[config.mk]
export PLATFORM = ihp-sg13g2
export DESIGN_NAME = mac_result_drain_flat
export DESIGN_NICKNAME = d
export VERILOG_FILES = /design/src/rtl/mac_result_drain_pkg.sv /design/src/rtl/mac_result_drain_if.sv /design/src/rtl/mac_result_drain_fmt.sv /design/src/rtl/mac_result_drain.sv /design/src/flat_wrapper.sv
export SDC_FILE = /design/constraint.sdc
export NUM_CORES = 1
export LEC_CHECK = 0
export BUFFER_PORTS_ARGS = -buffer_cell sg13g2_buf_2
export CAP_MARGIN = 20
export CORE_ASPECT_RATIO = 0.7
export CORE_MARGIN = 17
export CORE_UTILIZATION = 30
export DETAILED_ROUTE_END_ITERATION = 10
export PLACE_DENSITY = 0.58
export SETUP_SLACK_MARGIN = 0.5
export SYNTH_ARGS = -nofsm -noshare
export SYNTH_HDL_FRONTEND = slang
export SYNTH_HIERARCHICAL = 1
export SYNTH_SLANG_ARGS = --single-unit
export TNS_END_PERCENT = 1
[constraint.sdc]
create_clock -name clk -period 3.9 [get_ports clk]
set_input_delay 0.78 -clock clk [delete_from_list [all_inputs] [get_ports clk]]
set_output_delay 0.78 -clock clk [all_outputs]
set_load 0.05 [all_outputs]
[src/rtl/mac_result_drain_pkg.sv]
// Shared types and helpers for the MAC row result drain.
package mac_pkg;

  localparam int ACC_W = 26;
  // Working width for the shift/saturate helper. Wide enough for any lane accumulator.
  localparam int SAT_W = 64;

  typedef enum logic [1:0] {IDLE, RUN, SETTLE, DRAIN} drain_state_e;

  // Floor arithmetic right shift, then clamp into a signed out_w-bit range.
  // Shifts at or beyond the source width collapse to 0 or -1 through sign extension.
  function automatic logic signed [SAT_W-1:0] sat_shift(
    input logic signed [SAT_W-1:0] x,
    input logic        [4:0]       sh,
    input int                      out_w
  );
    logic signed [SAT_W-1:0] s, hi, lo;
    s  = x >>> sh;
    hi = '0;
    for (int b = 0; b < SAT_W; b++) hi[b] = (b < out_w - 1);
    lo = ~hi;
    if (s > hi)      s = hi;
    else if (s < lo) s = lo;
    return s;
  endfunction

endpackage

[src/rtl/mac_result_drain_if.sv]
// Result stream: one lane result per beat, valid/ready handshake.
interface mac_result_drain_if #(
  parameter int OUT_W  = 16,
  parameter int LANE_W = 2
);
  logic                     out_valid;
  logic                     out_ready;
  logic signed [OUT_W-1:0]  out_data;
  logic        [LANE_W-1:0] out_lane;
  logic                     out_last;

  modport master (output out_valid, out_data, out_lane, out_last, input  out_ready);
  modport slave  (input  out_valid, out_data, out_lane, out_last, output out_ready);
endinterface

[src/rtl/mac_result_drain_fmt.sv]
// Combinational result formatter: arithmetic shift then signed saturation.
module mac_result_fmt
  import mac_pkg::*;
#(
  parameter int IN_W  = ACC_W,
  parameter int OUT_W = 16
) (
  input  logic signed [IN_W-1:0]  x,
  input  logic        [4:0]       sh,
  output logic signed [OUT_W-1:0] y
);

  logic signed [SAT_W-1:0] wide;

  // Sign-extend into the helper width; the saturated value always fits OUT_W.
  always_comb begin
    wide = sat_shift(SAT_W'(x), sh, OUT_W);
    y    = wide[OUT_W-1:0];
  end

endmodule

[src/rtl/mac_result_drain.sv]
// Pulse controller and result readout for one row of MAC lanes.
// A run is the difference between accumulator snapshots taken before and after
// the pulses, so lane accumulators never need clearing between runs.
module mac_result_drain #(
  parameter int NUM_LANES = 4,
  parameter int ACC_W     = mac_pkg::ACC_W,
  parameter int OUT_W     = 16,
  parameter int K_W       = 16
) (
  input  logic                       clk,
  input  logic                       reset_n,
  input  logic                       start,
  input  logic [K_W-1:0]             k_steps,
  input  logic [4:0]                 shift,
  input  logic [NUM_LANES*ACC_W-1:0] acc_in,
  output logic                       pulse,
  output logic                       busy,
  output logic                       done,
  mac_result_drain_if.master         ob
);

  localparam int LANE_W = $clog2(NUM_LANES);

  mac_pkg::drain_state_e state_q, state_d;

  logic [K_W-1:0]                      cnt_q;
  logic [4:0]                          sh_q;
  logic [LANE_W-1:0]                   idx_q;
  logic [NUM_LANES-1:0][ACC_W-1:0]     base_q;
  logic [NUM_LANES-1:0][ACC_W-1:0]     delta_q;
  logic [ACC_W-1:0]                    sel_delta;
  logic signed [OUT_W-1:0]             fmt_y;
  logic                                valid, last, hs, take;

  assign take  = (state_q == mac_pkg::IDLE) && start;
  assign valid = (state_q == mac_pkg::DRAIN);
  assign last  = (idx_q == LANE_W'(NUM_LANES - 1));
  assign hs    = valid && ob.out_ready;
  assign busy  = (state_q != mac_pkg::IDLE);

  // State register; reset aborts any run in flight.
  always_ff @(posedge clk or negedge reset_n) begin
    if (!reset_n) state_q <= mac_pkg::IDLE;
    else          state_q <= state_d;
  end

  // Next-state logic. A zero-length run skips RUN and goes straight to SETTLE.
  always_comb begin
    state_d = state_q;
    unique case (state_q)
      mac_pkg::IDLE:   if (start) state_d = (k_steps != '0) ? mac_pkg::RUN : mac_pkg::SETTLE;
      mac_pkg::RUN:    if (cnt_q == K_W'(1)) state_d = mac_pkg::SETTLE;
      mac_pkg::SETTLE: state_d = mac_pkg::DRAIN;
      mac_pkg::DRAIN:  if (ob.out_ready && last) state_d = mac_pkg::IDLE;
      default:         state_d = mac_pkg::IDLE;
    endcase
  end

  // Control registers: registered pulse, step counter, shift, drain index, done strobe.
  always_ff @(posedge clk or negedge reset_n) begin
    if (!reset_n) begin
      pulse <= 1'b0;
      done  <= 1'b0;
      cnt_q <= '0;
      sh_q  <= '0;
      idx_q <= '0;
    end else begin
      pulse <= (state_d == mac_pkg::RUN);
      done  <= hs && last;
      if (take) begin
        cnt_q <= k_steps;
        sh_q  <= shift;
      end else if (state_q == mac_pkg::RUN) begin
        cnt_q <= cnt_q - K_W'(1);
      end
      if (state_q == mac_pkg::SETTLE) idx_q <= '0;
      else if (hs)                    idx_q <= last ? '0 : idx_q + LANE_W'(1);
    end
  end

  // Per-lane snapshots: base at start, modular run delta once the last update has landed.
  for (genvar i = 0; i < NUM_LANES; i++) begin : g_lane
    always_ff @(posedge clk or negedge reset_n) begin
      if (!reset_n) begin
        base_q[i]  <= '0;
        delta_q[i] <= '0;
      end else begin
        if (take) base_q[i] <= acc_in[i*ACC_W +: ACC_W];
        if (state_q == mac_pkg::SETTLE) delta_q[i] <= acc_in[i*ACC_W +: ACC_W] - base_q[i];
      end
    end
  end

  assign sel_delta = delta_q[idx_q];

  mac_result_fmt #(.IN_W(ACC_W), .OUT_W(OUT_W)) u_fmt (
    .x  (sel_delta),
    .sh (sh_q),
    .y  (fmt_y)
  );

  // Outputs are a function of registered state only, so they hold under backpressure.
  assign ob.out_valid = valid;
  assign ob.out_data  = valid ? fmt_y : '0;
  assign ob.out_lane  = idx_q;
  assign ob.out_last  = valid && last;

endmodule

[src/flat_wrapper.sv]
// flat-port wrapper written by rule: the top's interface ports become plain ports
module mac_result_drain_flat 
#(
  parameter int NUM_LANES = 4,
  parameter int ACC_W     = mac_pkg::ACC_W,
  parameter int OUT_W     = 16,
  parameter int K_W       = 16
)
  (clk, reset_n, start, k_steps, shift, acc_in, pulse, busy, done, ob_out_valid, ob_out_data, ob_out_lane, ob_out_last, ob_out_ready);
  mac_result_drain_if #(.OUT_W(OUT_W), .LANE_W(2)) ob_i ();
  input  logic clk;
  input  logic reset_n;
  input  logic start;
  input  logic [K_W-1:0] k_steps;
  input  logic [4:0] shift;
  input  logic [NUM_LANES*ACC_W-1:0] acc_in;
  output logic pulse;
  output logic busy;
  output logic done;
  output wire logic [$bits(ob_i.out_valid)-1:0] ob_out_valid;
  output wire logic [$bits(ob_i.out_data)-1:0] ob_out_data;
  output wire logic [$bits(ob_i.out_lane)-1:0] ob_out_lane;
  output wire logic [$bits(ob_i.out_last)-1:0] ob_out_last;
  input wire logic [$bits(ob_i.out_ready)-1:0] ob_out_ready;
  assign ob_out_valid = ob_i.out_valid;
  assign ob_out_data = ob_i.out_data;
  assign ob_out_lane = ob_i.out_lane;
  assign ob_out_last = ob_i.out_last;
  assign ob_i.out_ready = ob_out_ready;
  mac_result_drain #(.NUM_LANES(NUM_LANES), .ACC_W(ACC_W), .OUT_W(OUT_W), .K_W(K_W)) u_core (.clk(clk), .reset_n(reset_n), .start(start), .k_steps(k_steps), .shift(shift), .acc_in(acc_in), .pulse(pulse), .busy(busy), .done(done), .ob(ob_i));
endmodule
After elaboration in Yosys (flattened, before gate mapping)

Cells that the tools add are included.

Add/subtract/negate cells: 6
$lt $le $gt $ge: 3
Equal/unequal tests: 6
Shift-type cells: 1
Mux-type cells: 15
Reduce and logical (&&, ||, !) cells: 10

Operators with widths:

| kind                  | count |
|---|---|
| $sub 26x26->26        | 4 |
| $mux 16               | 5 |
| $gt 64x16->1 const B  | 1 |
| $lt 64x16->1 const B  | 1 |
| $sshr 26x5->64        | 1 |
| $bmux 26 s2           | 1 |
| $mux 26               | 1 |
| $eq 16x1->1 const B   | 1 |
| $reduce_bool 16->1    | 1 |
| $sub 16x1->16 const B | 1 |
| $mux 2                | 7 |
| $pmux 2 s4            | 1 |
| $eq 2x2->1 const B    | 3 |
| $reduce_bool 2->1     | 3 |
| $logic_and 1x1->1     | 5 |
| $eq 2x1->1 const B    | 2 |
| $lt 2x3->1 const B    | 1 |
| $add 2x1->2 const B   | 1 |
| $logic_not 2->1       | 1 |

Register bits after elaboration: 235
Input bits: 129
Output and inout port bits: 23
Word-level logic and storage cells: 55

Depth between registers and ports, before layout

Gate-level depths: netlist of the first run.

Depth after elaboration: 7
Depth in mapped cells: 16
Mapped depth without buffers: 12

Hierarchy

Netlist of the first run, hierarchy kept.

By module, submodules not included:

| module           | instances | cells each | area each (sq um) | sequential area each (sq um) |
|---|---|---|---|---|
| mac_result_drain | 1         | 1802       | 27311.9           | 11512.4 |
| mac_result_fmt   | 1         | 233        | 3144.4            | 0.0 |

Worst setup path before layout of the first run

OpenSTA, ideal clock, no wires.

Path kind: register to output
From: reg u_core.idx_q[0] (netlist: u_core/ob.out_lane[0])
To: out ob_out_data[14]
Arrival time: 2491 ps
Required time: 3120 ps
Setup slack: 629 ps
Stages on the path, launching flop included: 15
Path buffers: 5
Cell sequence: dfrbpq_1 buf_1 buf_1 mux4_1 buf_16 mux2_1 mux2_2 a221oi_1 nand3_1 a221oi_1 buf_4 and2_2 buf_8 o21ai_1 and2_1

Cells in the longest elaborated chain, start to end: 7
Elaborated cells on any way between the ends: 8
Those cells by class: order compare: 2; shift: 1; mux: 5

Ends and longest elaborated chain:

| what                              | line                       | source |
|---|---|---|
| start: declaration                | mac_result_drain.sv:28     | `logic [LANE_W-1:0] idx_q;` |
| start signal: assignment          | mac_result_drain.sv:77     | `else if (hs) idx_q <= last ? '0 : idx_q + LANE_W'(1);` |
| $bmux 26 s2 (*)                   | mac_result_drain.sv:94     | `assign sel_delta = delta_q[idx_q];` |
| $mux 26 (not written as such) (*) | mac_result_drain.sv:94     |  |
| named net u_core.sel_delta[24]    | mac_result_drain.sv:31     | `logic [ACC_W-1:0] sel_delta;` |
| $sshr 26x5->64 (*)                | mac_result_drain_pkg.sv:18 | `s = x >>> sh;` |
| $lt 64x16->1                      | mac_result_drain_pkg.sv:23 | `else if (s < lo) s = lo;` |
| $mux 16                           | mac_result_drain_pkg.sv:23 |  |
| $mux 16 (*)                       | mac_result_drain_pkg.sv:22 | `if (s > hi) s = hi;` |
| named net u_core.fmt_y[14]        | mac_result_drain.sv:32     | `logic signed [OUT_W-1:0] fmt_y;` |
| $mux 16 (*)                       | mac_result_drain.sv:104    | `assign ob.out_data = valid ? fmt_y : '0;` |
| end: declaration                  | flat_wrapper.sv:21         | `output wire logic [$bits(ob_i.out_data)-1:0] ob_out_data;` |

Mark *: on every way through the listed nets, which the timed path passes. The rest lies on a longest branch. The select of a mux whose other input is x is not followed.

Worst setup path after layout of the first run

From: reg u_core.idx_q[0] (netlist: u_core/ob.out_lane[0])
To: out ob_out_data[11]

The elaborated chain is that of the path after synthesis.

==> out/metrics.cfg, run 1 <==
[worst_setup_path]
worst_setup_path_start_kind=flop
worstSetupStartpoint=u_core/ob.out_lane[0]$_DFFE_PN0P_
end_kind=primary output
crit_required_ps=3120
r2r_start=u_core/base_q[26]$_DFFE_PN0P_
rrSetupSlack_ps=1530
critPathArrivalTime_ps=2450
crit_fanout=8
cp-endpoint=ob_out_data[11]
r2r_end=u_core/delta_q[50]$_DFFE_PN0P_
r2r_cells=12
crit_type=reg2out

[sta]
rsz0062_at_grt=no
tightest_slew_ps=596.4
hold_ws_ps=284.5
maxSlewHeadroom_pct=76.21
fin_skew_ps=6.658
hold_violations=0
fmax_ghz=0.3092
setup_viol=0
drv_fanout=0
drv_slew=0
period_needed_ps=3234
tns_ps=0
setup_ws_ps=666.4
period_share_pct=82.91

[routing]
drcViolationCount=0
drtAntennaViolNets=0
routed_wl_um=70410
drtIter0Drc=723
vias=14289
dr.pass1.iters=5
routed_via_density=6.552
wl_per_cell_um=32.28

[cts]
cts_root_buf=buf_16
clk_path_buf_depth=3
clock_latency_ps=270
clk_pin_slew_worst_paths_ps=20
cts_buffers=39
cts_tree=built
htreeDepth=3
cts.sinks=235

[placed_design]
port_buffers=151
placed_cell_area_um2=30960
dp_hpwl_um=58080
pre_cts_slack_ps=546.0
gp_congestion=0.5001

[finish]
n_antenna_cell=0
nets=2309
areaGrowthSynthToFinish_pct=8.483
drive_gt1_share_pct=10.77
multi_input_area_um2=16500
final_area_um2=33040
num-fill-cells=6578
area.sequential_um2=11520

[power]
p_per_area_nw_per_um2=174.8
power_leakage_uw=4.403
vdd_drop_max_uv=4633

[synth]
synth_seq_area_share_pct=37.80
netlist_area_um2=30460
muxShareOfSynthArea_pct=11.00
synth_largest_area_cell=dfrbpq_1
synth_xor_area_share_pct=7.864
syn-num-nets=2164
synth-simple-area-share_pct=20.35
synth_area_leaders=dfrbpq_1 (38%), o21ai_1 (8.1%), nand2_1 (6.2%), mux2_1 (5.4%), xnor2_1 (5.3%)
ys_ff_latch=235
avgSynthCellArea_um2=14.97
ys_warn_count=5
synthCells=2035
synth_cell_types=42
synth_comb_area_leader=simple AND/OR/NAND/NOR gates
synth_top_area_share_pct=37.80
synth_compound_area_share_pct=14.96

[die]
start_util_pct=30.28
core_region_area_um2=100600
io_pins=152
num_rows=70
dieArea_um2=124700
die-height_um=300.6
tapCellCount=0
chipWidth_um=414.8

[global_route]
grt_antenna_before_repair=0
grt-ovfl-total=0
first_global_vias=14859
grtUsagemetal2_pct=15.46
grt_use_metal3_pct=13.20
grt_use_metal4_pct=0.04396
grt-busiest-layer=Metal2
grt_pass1_wl_um=103900
grt_max_degree=9
track_usage_pct=7.145

[outcome]
status=finished clean

[flow_run]
cap_violations=0

[hold_path]
hold_path.class=reg2reg

-- cell families (layout without fill, tap and decap cells) --
logic type / after synthesis / in the layout
XOR/XNOR: 165 / 165
buffers and inverters: 303 / 449
AO/OA/AOI/OAI: 463 / 463
AND/OR/NAND/NOR: 731 / 731
multiplexers: 138 / 138
flip-flops: 235 / 235
-- critical path, stage by stage (launching register included) --
cell and delay, ps:
dfrbpq_2 260, buf_2 120, mux4_1 280, mux2_1 170
mux4_1 240, a221oi_1 180, o21ai_1 110, a221oi_1 230
buf_2 170, and2_2 150, o21ai_1 60, and2_1 80
buf_2 130
-- cells in the final DEF, fill, tap and decap left out, types with 4 or more instances in the layout --
cell and count:
mux2_2 5, a22oi_1 8, o21ai_1 273, nor4_1 16, and4_1 4, and2_1 43
mux4_1 42, nor3_2 4, nand2_1 261, nand4_1 14, or2_1 14, nand3_1 35
mux2_1 91, xor2_1 54, a21oi_2 4, nor2b_1 69, a21o_1 27, nand2b_1 91
inv_1 93, or3_1 5, and2_2 5, a221oi_1 41, and3_1 12, dfrbpq_1 233
buf_2 162, xnor2_1 111, a21oi_1 110, buf_16 42, buf_1 147, nand3b_1 5
nor3_1 39, nor2_1 106
-- through the flow --
stage / cells / power (uW) / util (%)
floorplan: 2035 / 3289 / -
global placement: 2123 / 3424 / 30.78
detailed placement: 2123 / 3429 / 30.78
CTS: 2167 / 5797 / 32.71
global route: 2181 / 5923 / 32.85
finish: 2181 / 5775 / 32.85
-- cells in the mapped netlist, drive strengths merged --
| library cell | instances |
|---|---|
| xnor2 | 111 |
| mux4 | 42 |
| dlygate4sd2 | 1 |
| nand3b | 5 |
| nand2b | 91 |
| or4 | 2 |
| nand4 | 14 |
| nor3 | 43 |
| and2 | 48 |
| mux2 | 96 |
| dlygate4sd1 | 1 |
| nor2b | 70 |
| or3 | 6 |
| o21ai | 273 |
| buf | 207 |
| a22oi | 8 |
| a21oi | 114 |
| nand2 | 261 |
| nor4 | 17 |
| inv | 94 |
| dfrbpq | 235 |
| and3 | 12 |
| nor2 | 109 |
| nand3 | 35 |
| and4 | 4 |
| or2 | 14 |
| a221oi | 41 |
| xor2 | 54 |
| a21o | 27 |
-- state kept, by name (all words and copies together) (netlist names) --
signal,flops
u_core/sh_q,5
u_core/ob.out_lane,2
u_core/state_q,2
u_core/base_q,104
u_core/pulse,1
u_core/cnt_q,16
u_core/delta_q,104
u_core/done,1
-- worst min path at each step --
stage                              startpoint                             end  slack, ps  cells past startpoint
2_1_floorplan  u_core/delta_q[43]$_DFFE_PN0P_  u_core/delta_q[43]$_DFFE_PN0P_        260                      2
3_5_place_dp   u_core/delta_q[75]$_DFFE_PN0P_  u_core/delta_q[75]$_DFFE_PN0P_        280                      2
5_1_grt        u_core/delta_q[76]$_DFFE_PN0P_  u_core/delta_q[76]$_DFFE_PN0P_        300                      2
6_report       u_core/delta_q[75]$_DFFE_PN0P_  u_core/delta_q[75]$_DFFE_PN0P_        280                      2
3_3_place_gp   u_core/delta_q[75]$_DFFE_PN0P_  u_core/delta_q[75]$_DFFE_PN0P_        280                      2
4_1_cts        u_core/delta_q[75]$_DFFE_PN0P_  u_core/delta_q[75]$_DFFE_PN0P_        290                      2
-- repair_timing --
item                                   in CTS  in global routing
setup buffers                               2                 14
endpoints found under the hold margin       0                  0
pin swaps                                   3                  2
gates resized for setup                     6                  9
setup endpoints to repair                  15                 15
hold buffers                                0                  0
-- layer usage --
layer,vias to the layer above,routed length (um),part of all wire (%)
Metal4,9,982,1.4
Metal1,7373,-,-
Metal2,6729,34060,48
Metal3,178,35240,50
Metal5,-,124,0.18
-- cell type report --
type | count | area share [%]
Multi-Input combinational cell | 1497 | 49.95
Inverter | 94 | 1.554
Clock buffer | 42 | 5.766
Timing Repair Buffer | 313 | 7.880
Sequential cell | 235 | 34.85
-- where the power goes --
part           total [uW]  switching [uW]  internal (uW)
combinational         342             209            133
clock                2370             798           1570
sequential           3060            2.90           3060
total                5770            1010           4760
Note: power is estimated with default switching activity, not from simulation.
==> run 2: changes to the inputs <==
--- a/config.mk
+++ b/config.mk
@@ -11,7 +11,7 @@
 export CORE_MARGIN = 17
 export CORE_UTILIZATION = 30
 export DETAILED_ROUTE_END_ITERATION = 10
-export PLACE_DENSITY = 0.58
+export PLACE_DENSITY = 0.59
 export SETUP_SLACK_MARGIN = 0.5
 export SYNTH_ARGS = -nofsm -noshare
 export SYNTH_HDL_FRONTEND = slang
==> constraint.sdc (replaced) <==
create_clock -name clk -period 2.7 [get_ports clk]
set_input_delay 0.54 -clock clk [delete_from_list [all_inputs] [get_ports clk]]
set_output_delay 0.54 -clock clk [all_outputs]
set_load 0.05 [all_outputs]
==> out/metrics.cfg, run 2 (synthesized netlist as in run 1, its figures left out) <==
[sta]
tightest_slew_ps=408.7  ; was 596.4 ps
drv_slew=0  ; unchanged
hold_violations=0  ; unchanged
drv_fanout=0  ; unchanged
period_needed_ps=2932
rsz0062_at_grt=yes  ; was no
hold_ws_ps=293.8  ; was 284.5 ps
setup_viol=15  ; was 0
fin_skew_ps=6.612  ; was 6.658 ps
setup_ws_ps=-232.5  ; was 666.4 ps
fmax_ghz=0.3410
maxSlewHeadroom_pct=83.70  ; was 76.21%
tns_ps=-2904  ; was 0 ps
period_share_pct=108.6

[worst_setup_path]
crit_required_ps=2160  ; was 3120 ps
crit_type=reg2out  ; unchanged
r2r_start=u_core/base_q[33]$_DFFE_PN0P_  ; was u_core/base_q[26]$_DFFE_PN0P_
worstPathCellList=buf_2, mux4_1, mux2_1, mux4_1, a221oi_1, o21ai_1, a221oi_1, buf_2, buf_1, and2_2, o21ai_1, and2_1, buf_8  ; was buf_2, mux4_1, mux2_1, mux4_1, a221oi_1, o21ai_1, a221oi_1, buf_2, and2_2, o21ai_1, and2_1, buf_2
crit_buf_inv=4  ; was 3
worstSetupStartpoint=u_core/ob.out_lane[0]$_DFFE_PN0P_  ; unchanged
cp_slowest_stage_delay_ps=290  ; was 280 ps
crit_fanout=7  ; was 8
r2r_end=u_core/delta_q[50]$_DFFE_PN0P_  ; unchanged
crit_family=multiplexers  ; unchanged
r2r_cells=13  ; was 12
worst_path_max_delay_cell=mux4_1  ; unchanged
critPathArrivalTime_ps=2390  ; was 2450 ps
rrSetupSlack_ps=540  ; was 1530 ps
end_kind=primary output  ; unchanged
worst_setup_path_start_kind=flop  ; unchanged

[die]
core_region_area_um2=100600  ; unchanged
chipWidth_um=414.8  ; unchanged
io_pins=152  ; unchanged
dieArea_um2=124700  ; unchanged
start_util_pct=30.28  ; unchanged
tapCellCount=0  ; unchanged
num_rows=70  ; unchanged
die-height_um=300.6  ; unchanged

[global_route]
first_global_vias=14879  ; was 14859
track_usage_pct=7.239  ; was 7.145%
grt-ovfl-total=0  ; unchanged
grt_antenna_before_repair=0  ; unchanged
grt_pass1_wl_um=105300  ; was 103900 um
grt_max_degree=9  ; unchanged

[routing]
drtAntennaViolNets=0  ; unchanged
routed_wl_um=70940  ; was 70410 um
vias=14528  ; was 14289
drcViolationCount=0  ; unchanged
dr.pass1.iters=4  ; was 5
routed_via_density=6.541  ; was 6.552
wl_per_cell_um=31.94  ; was 32.28 um
drtIter0Drc=767  ; was 723

[finish]
drive_gt1_share_pct=12.88  ; was 10.77%
final_cell_mix=o21ai_1 (273), nand2_1 (258), dfrbpq_1 (232)  ; was o21ai_1 (273), nand2_1 (261), dfrbpq_1 (233)
mostFrequentLayoutCell=o21ai_1  ; unchanged
n_antenna_cell=0  ; unchanged
multi_input_area_um2=16680  ; was 16500 um2
areaGrowthSynthToFinish_pct=11.38  ; was 8.483%
reg_top3=u_core/base_q: 104 flops, u_core/delta_q: 104 flops, u_core/cnt_q: 16 flops  ; unchanged
nets=2349  ; was 2309
utilization_pct=33.72  ; was 32.85%
fin_cells=2221  ; was 2181
area.sequential_um2=11520  ; about the same
num-fill-cells=6517  ; was 6578

[hold_path]
whs_path_depth=2  ; unchanged
hp-start=u_core/delta_q[41]$_DFFE_PN0P_  ; was u_core/delta_q[75]$_DFFE_PN0P_
hold_path.class=reg2reg  ; unchanged
holdPathEnd=u_core/delta_q[41]$_DFFE_PN0P_  ; was u_core/delta_q[75]$_DFFE_PN0P_

[cts]
cts.sinks=235  ; unchanged
cts_root_buf=buf_16  ; unchanged
htreeDepth=3  ; unchanged
cts_buffers=39  ; unchanged
clk_path_buf_depth=3  ; unchanged
clk_pin_slew_worst_paths_ps=30  ; was 20 ps
cts_tree=built  ; unchanged
clock_latency_ps=270  ; about the same

[placed_design]
pre_cts_slack_ps=-26.47  ; was 546.0 ps
port_buffers=151  ; unchanged
dp_hpwl_um=58370  ; was 58080 um
dp_cells=2158  ; was 2123
gp_congestion=0.5050  ; was 0.5001

[outcome]
status=finished, violations left  ; was finished clean
violations=setup timing

[power]
vdd_drop_max_uv=25010  ; was 4633 uV
p_per_area_nw_per_um2=246.5  ; was 174.8 nW/um2
power_leakage_uw=4.367  ; was 4.403 uW

[flow_run]
cap_violations=0  ; unchanged

-- run 2: changes by cell type in the layout (fill, tap and decap cells not counted), sizes merged --
cell  before  now
buf      355  395
-- run 2: cell type report --
class | instances | area share (%)
multi-input cells | 1497 | 49.18
flip-flops and latches | 235 | 33.95
repair buffers | 353 | 9.735
clock buffers | 42 | 5.616
inverters | 94 | 1.514
-- run 2: report_power, final --
part / internal, uW / total, uW / switching [uW]
Sequential: 4420 / 4430 / 4.41
Combinational: 214 / 522 / 308
Clock: 2260 / 3410 / 1150
Total: 6900 / 8360 / 1460
-- run 2: routing by layer --
layer   part of all wire (%)  routed length, um  track usage (%)
Metal4                   2.0               1394          0.08115
Metal2                    50              35200            16.30
Metal3                    48              34340            12.87
Metal5                     0                  0                0
-- run 2: how the worst max path moves through the flow --
stage	end	slack [ps]	cells after the start
after floorplan	ob_out_data[14]	120	14
after CTS	ob_out_data[10]	-180	12
final	ob_out_data[8]	-230	13
after global placement	ob_out_data[3]	20	13
after global routing	ob_out_data[5]	-340	13
after detailed placement	ob_out_data[10]	-30	12
-- run 2: repair_timing --
item                                    4_1_cts  5_1_grt
pin swaps                                    54      111
setup buffers                                19        2
endpoints found under the setup margin       25       53
endpoints found under the hold margin         0        0
resized for setup                            38       48
hold buffers                                  0        0
-- run 2: stage by stage --
stage | instance area (um2) | power, uW
6_report | 33920 | 8362
3_3_place_gp | 31260 | 4949
4_1_cts | 33590 | 8371
5_1_grt | 33920 | 8578
2_1_floorplan | 30590 | 4751
3_5_place_dp | 31260 | 4958
-- run 2: worst reg2reg max path: cells and delay by family (launching register included) --
kind                   cells  stage delay, ps
AO/OA/AOI/OAI              5             530
XOR/XNOR                   2             250
buffers and inverters      1             120
flip-flops                 1             200
AND/OR/NAND/NOR            5             920
==> run 3: changes to the inputs <==
--- a/config.mk
+++ b/config.mk
@@ -11,7 +11,7 @@
 export CORE_MARGIN = 17
 export CORE_UTILIZATION = 30
 export DETAILED_ROUTE_END_ITERATION = 10
-export PLACE_DENSITY = 0.59
+export PLACE_DENSITY = 0.52
 export SETUP_SLACK_MARGIN = 0.5
 export SYNTH_ARGS = -nofsm -noshare
 export SYNTH_HDL_FRONTEND = slang
==> out/metrics.cfg, run 3 (synthesized netlist as in run 1, its figures left out) <==
[finish]
final_cell_mix=o21ai_1 (273), nand2_1 (258), dfrbpq_1 (233)  ; was o21ai_1 (273), nand2_1 (258), dfrbpq_1 (232)
fin_cells=2223  ; was 2221
mostFrequentLayoutCell=o21ai_1  ; unchanged
num-fill-cells=6520  ; was 6517
nets=2351  ; was 2349
n_antenna_cell=0  ; unchanged
reg_top3=u_core/base_q: 104 flops, u_core/delta_q: 104 flops, u_core/cnt_q: 16 flops  ; unchanged
drive_gt1_share_pct=12.37  ; was 12.88%
areaGrowthSynthToFinish_pct=11.37  ; was 11.38%

[worst_setup_path]
cp_slowest_stage_delay_ps=280  ; was 290 ps
end_kind=primary output  ; unchanged
critPathArrivalTime_ps=2360  ; was 2390 ps
worst_setup_path_start_kind=flop  ; unchanged
crit_type=reg2out  ; unchanged
worst_path_max_delay_cell=mux4_1  ; unchanged
worstPathCellList=buf_8, buf_1, mux4_1, mux2_1, mux4_1, nor2_1, nor4_1, a221oi_1, buf_2, buf_1, and2_2, o21ai_1, and2_2, buf_8  ; was buf_2, mux4_1, mux2_1, mux4_1, a221oi_1, o21ai_1, a221oi_1, buf_2, buf_1, and2_2, o21ai_1, and2_1, buf_8
crit_required_ps=2160  ; about the same
crit_family=multiplexers  ; unchanged
crit_buf_inv=5  ; was 4
crit_fanout=7  ; unchanged

[placed_design]
dp_hpwl_um=58910  ; was 58370 um
gp_congestion=0.4894  ; was 0.5050
pre_cts_slack_ps=-50.97  ; was -26.47 ps
port_buffers=151  ; unchanged
dp_cells=2161  ; was 2158

[sta]
drv_slew=0  ; unchanged
tns_ps=-2597  ; was -2904 ps
fmax_ghz=0.3452  ; was 0.3410 GHz
tightest_slew_ps=397.2  ; was 408.7 ps
fin_skew_ps=11.04  ; was 6.612 ps
setup_ws_ps=-196.7  ; was -232.5 ps
rsz0062_at_grt=yes  ; unchanged
setup_viol=15  ; unchanged
period_needed_ps=2897  ; was 2932 ps
maxSlewHeadroom_pct=84.16  ; was 83.70%
hold_violations=0  ; unchanged
drv_fanout=0  ; unchanged
period_share_pct=107.3  ; was 108.6%

[outcome]
violations=setup timing  ; unchanged
status=finished, violations left  ; unchanged

[die]
core_region_area_um2=100600  ; unchanged
num_rows=70  ; unchanged
tapCellCount=0  ; unchanged
start_util_pct=30.28  ; unchanged
io_pins=152  ; unchanged
die-height_um=300.6  ; unchanged
chipWidth_um=414.8  ; unchanged
dieArea_um2=124700  ; unchanged

[routing]
routed_via_density=6.452  ; was 6.541
drcViolationCount=0  ; unchanged
wl_per_cell_um=32.06  ; was 31.94 um
drtAntennaViolNets=0  ; unchanged
vias=14342  ; was 14528
routed_wl_um=71260  ; was 70940 um
drtIter0Drc=695  ; was 767
dr.pass1.iters=5  ; was 4

[cts]
clk_pin_slew_worst_paths_ps=20  ; was 30 ps
cts.sinks=235  ; unchanged
clk_path_buf_depth=3  ; unchanged
cts_tree=built  ; unchanged
clock_latency_ps=270  ; about the same
cts_hold_buf=0  ; unchanged
cts_root_buf=buf_16  ; unchanged
cts_buffers=39  ; unchanged
htreeDepth=3  ; unchanged

[flow_run]
cap_violations=0  ; unchanged

[global_route]
grt_max_degree=9  ; unchanged
grt_antenna_before_repair=0  ; unchanged
grt-ovfl-total=0  ; unchanged
grt_pass1_wl_um=103900  ; was 105300 um
track_usage_pct=7.218  ; was 7.239%
first_global_vias=14656  ; was 14879

[power]
p_per_area_nw_per_um2=247.1  ; was 246.5 nW/um2
vdd_drop_max_uv=8510  ; was 25010 uV
power_leakage_uw=4.366  ; was 4.367 uW

[hold_path]
hold_path.class=reg2reg  ; unchanged

==> run 3: cell count changes in the layout (fill, tap and decap cells not counted), sizes merged <==
cell	delta
buf	+2
==> run 3: timing repair <==
action                                  CTS  global route
setup buffers                            10            10
endpoints found under the setup margin   20            46
resized for setup                        26            49
pin swaps                                20           100
==> run 3: stage by stage <==
stage / hold slack (ps) / utilization, % / cell area [um2] / total power, uW
6_report: 283.8 / 33.72 / 33920 / 8380
5_1_grt: 298.6 / 33.72 / 33920 / 8607
4_1_cts: 283.1 / 33.23 / 33430 / 8402
3_5_place_dp: 278.0 / 31.12 / 31310 / 4964
3_3_place_gp: 287.3 / 31.12 / 31310 / 4960
2_1_floorplan: 262.0 / - / 30590 / 4751
==> run 3: final cells by class <==
class | count | area, um2 | share of cell area [%]
Clock buffer | 42 | 1905 | 5.617
Multi-Input combinational cell | 1497 | 16660 | 49.11
Sequential cell | 235 | 11520 | 33.95
Inverter | 94 | 513.5 | 1.514
Timing Repair Buffer | 355 | 3326 | 9.805
==> run 3: where the power goes <==
group          switching (uW)  total [uW]  internal (uW)
Clock                    1160        3430           2260
Sequential               4.42        4430           4420
Combinational             310         525            215
==> run 3: layer usage <==
layer | global-route usage [%] | routed length (um) | vias up
Metal2 | 15.56 | 34310 | 6697
Metal5 | 0 | 0 | -
Metal3 | 13.44 | 36120 | 172
Metal4 | 0.006762 | 830 | 0
Metal1 | - | - | 7473
==> run 3: final timing paths <==
path	start	endpoint	slack, ps	cells past startpoint
worst max-delay path	u_core/ob.out_lane[0]$_DFFE_PN0P_	ob_out_data[4]	-200	14
worst min-delay path	u_core/delta_q[22]$_DFFE_PN0P_	u_core/delta_q[22]$_DFFE_PN0P_	280	2
worst max register to register	u_core/base_q[35]$_DFFE_PN0P_	u_core/delta_q[46]$_DFFE_PN0P_	580	12
worst min register to register	u_core/delta_q[22]$_DFFE_PN0P_	u_core/delta_q[22]$_DFFE_PN0P_	280	2
max in group asynchronous	reset_n	u_core/delta_q[38]$_DFFE_PN0P_	1460	5
min in group asynchronous	reset_n	u_core/cnt_q[3]$_DFFE_PN0P_	530	1
==> run 3: tightest hold or removal path: cells and delay by family (launching register included) <==
family | cells | cell delay, ps
flops | 1 | 170
simple gates | 1 | 40
compound gates | 1 | 40
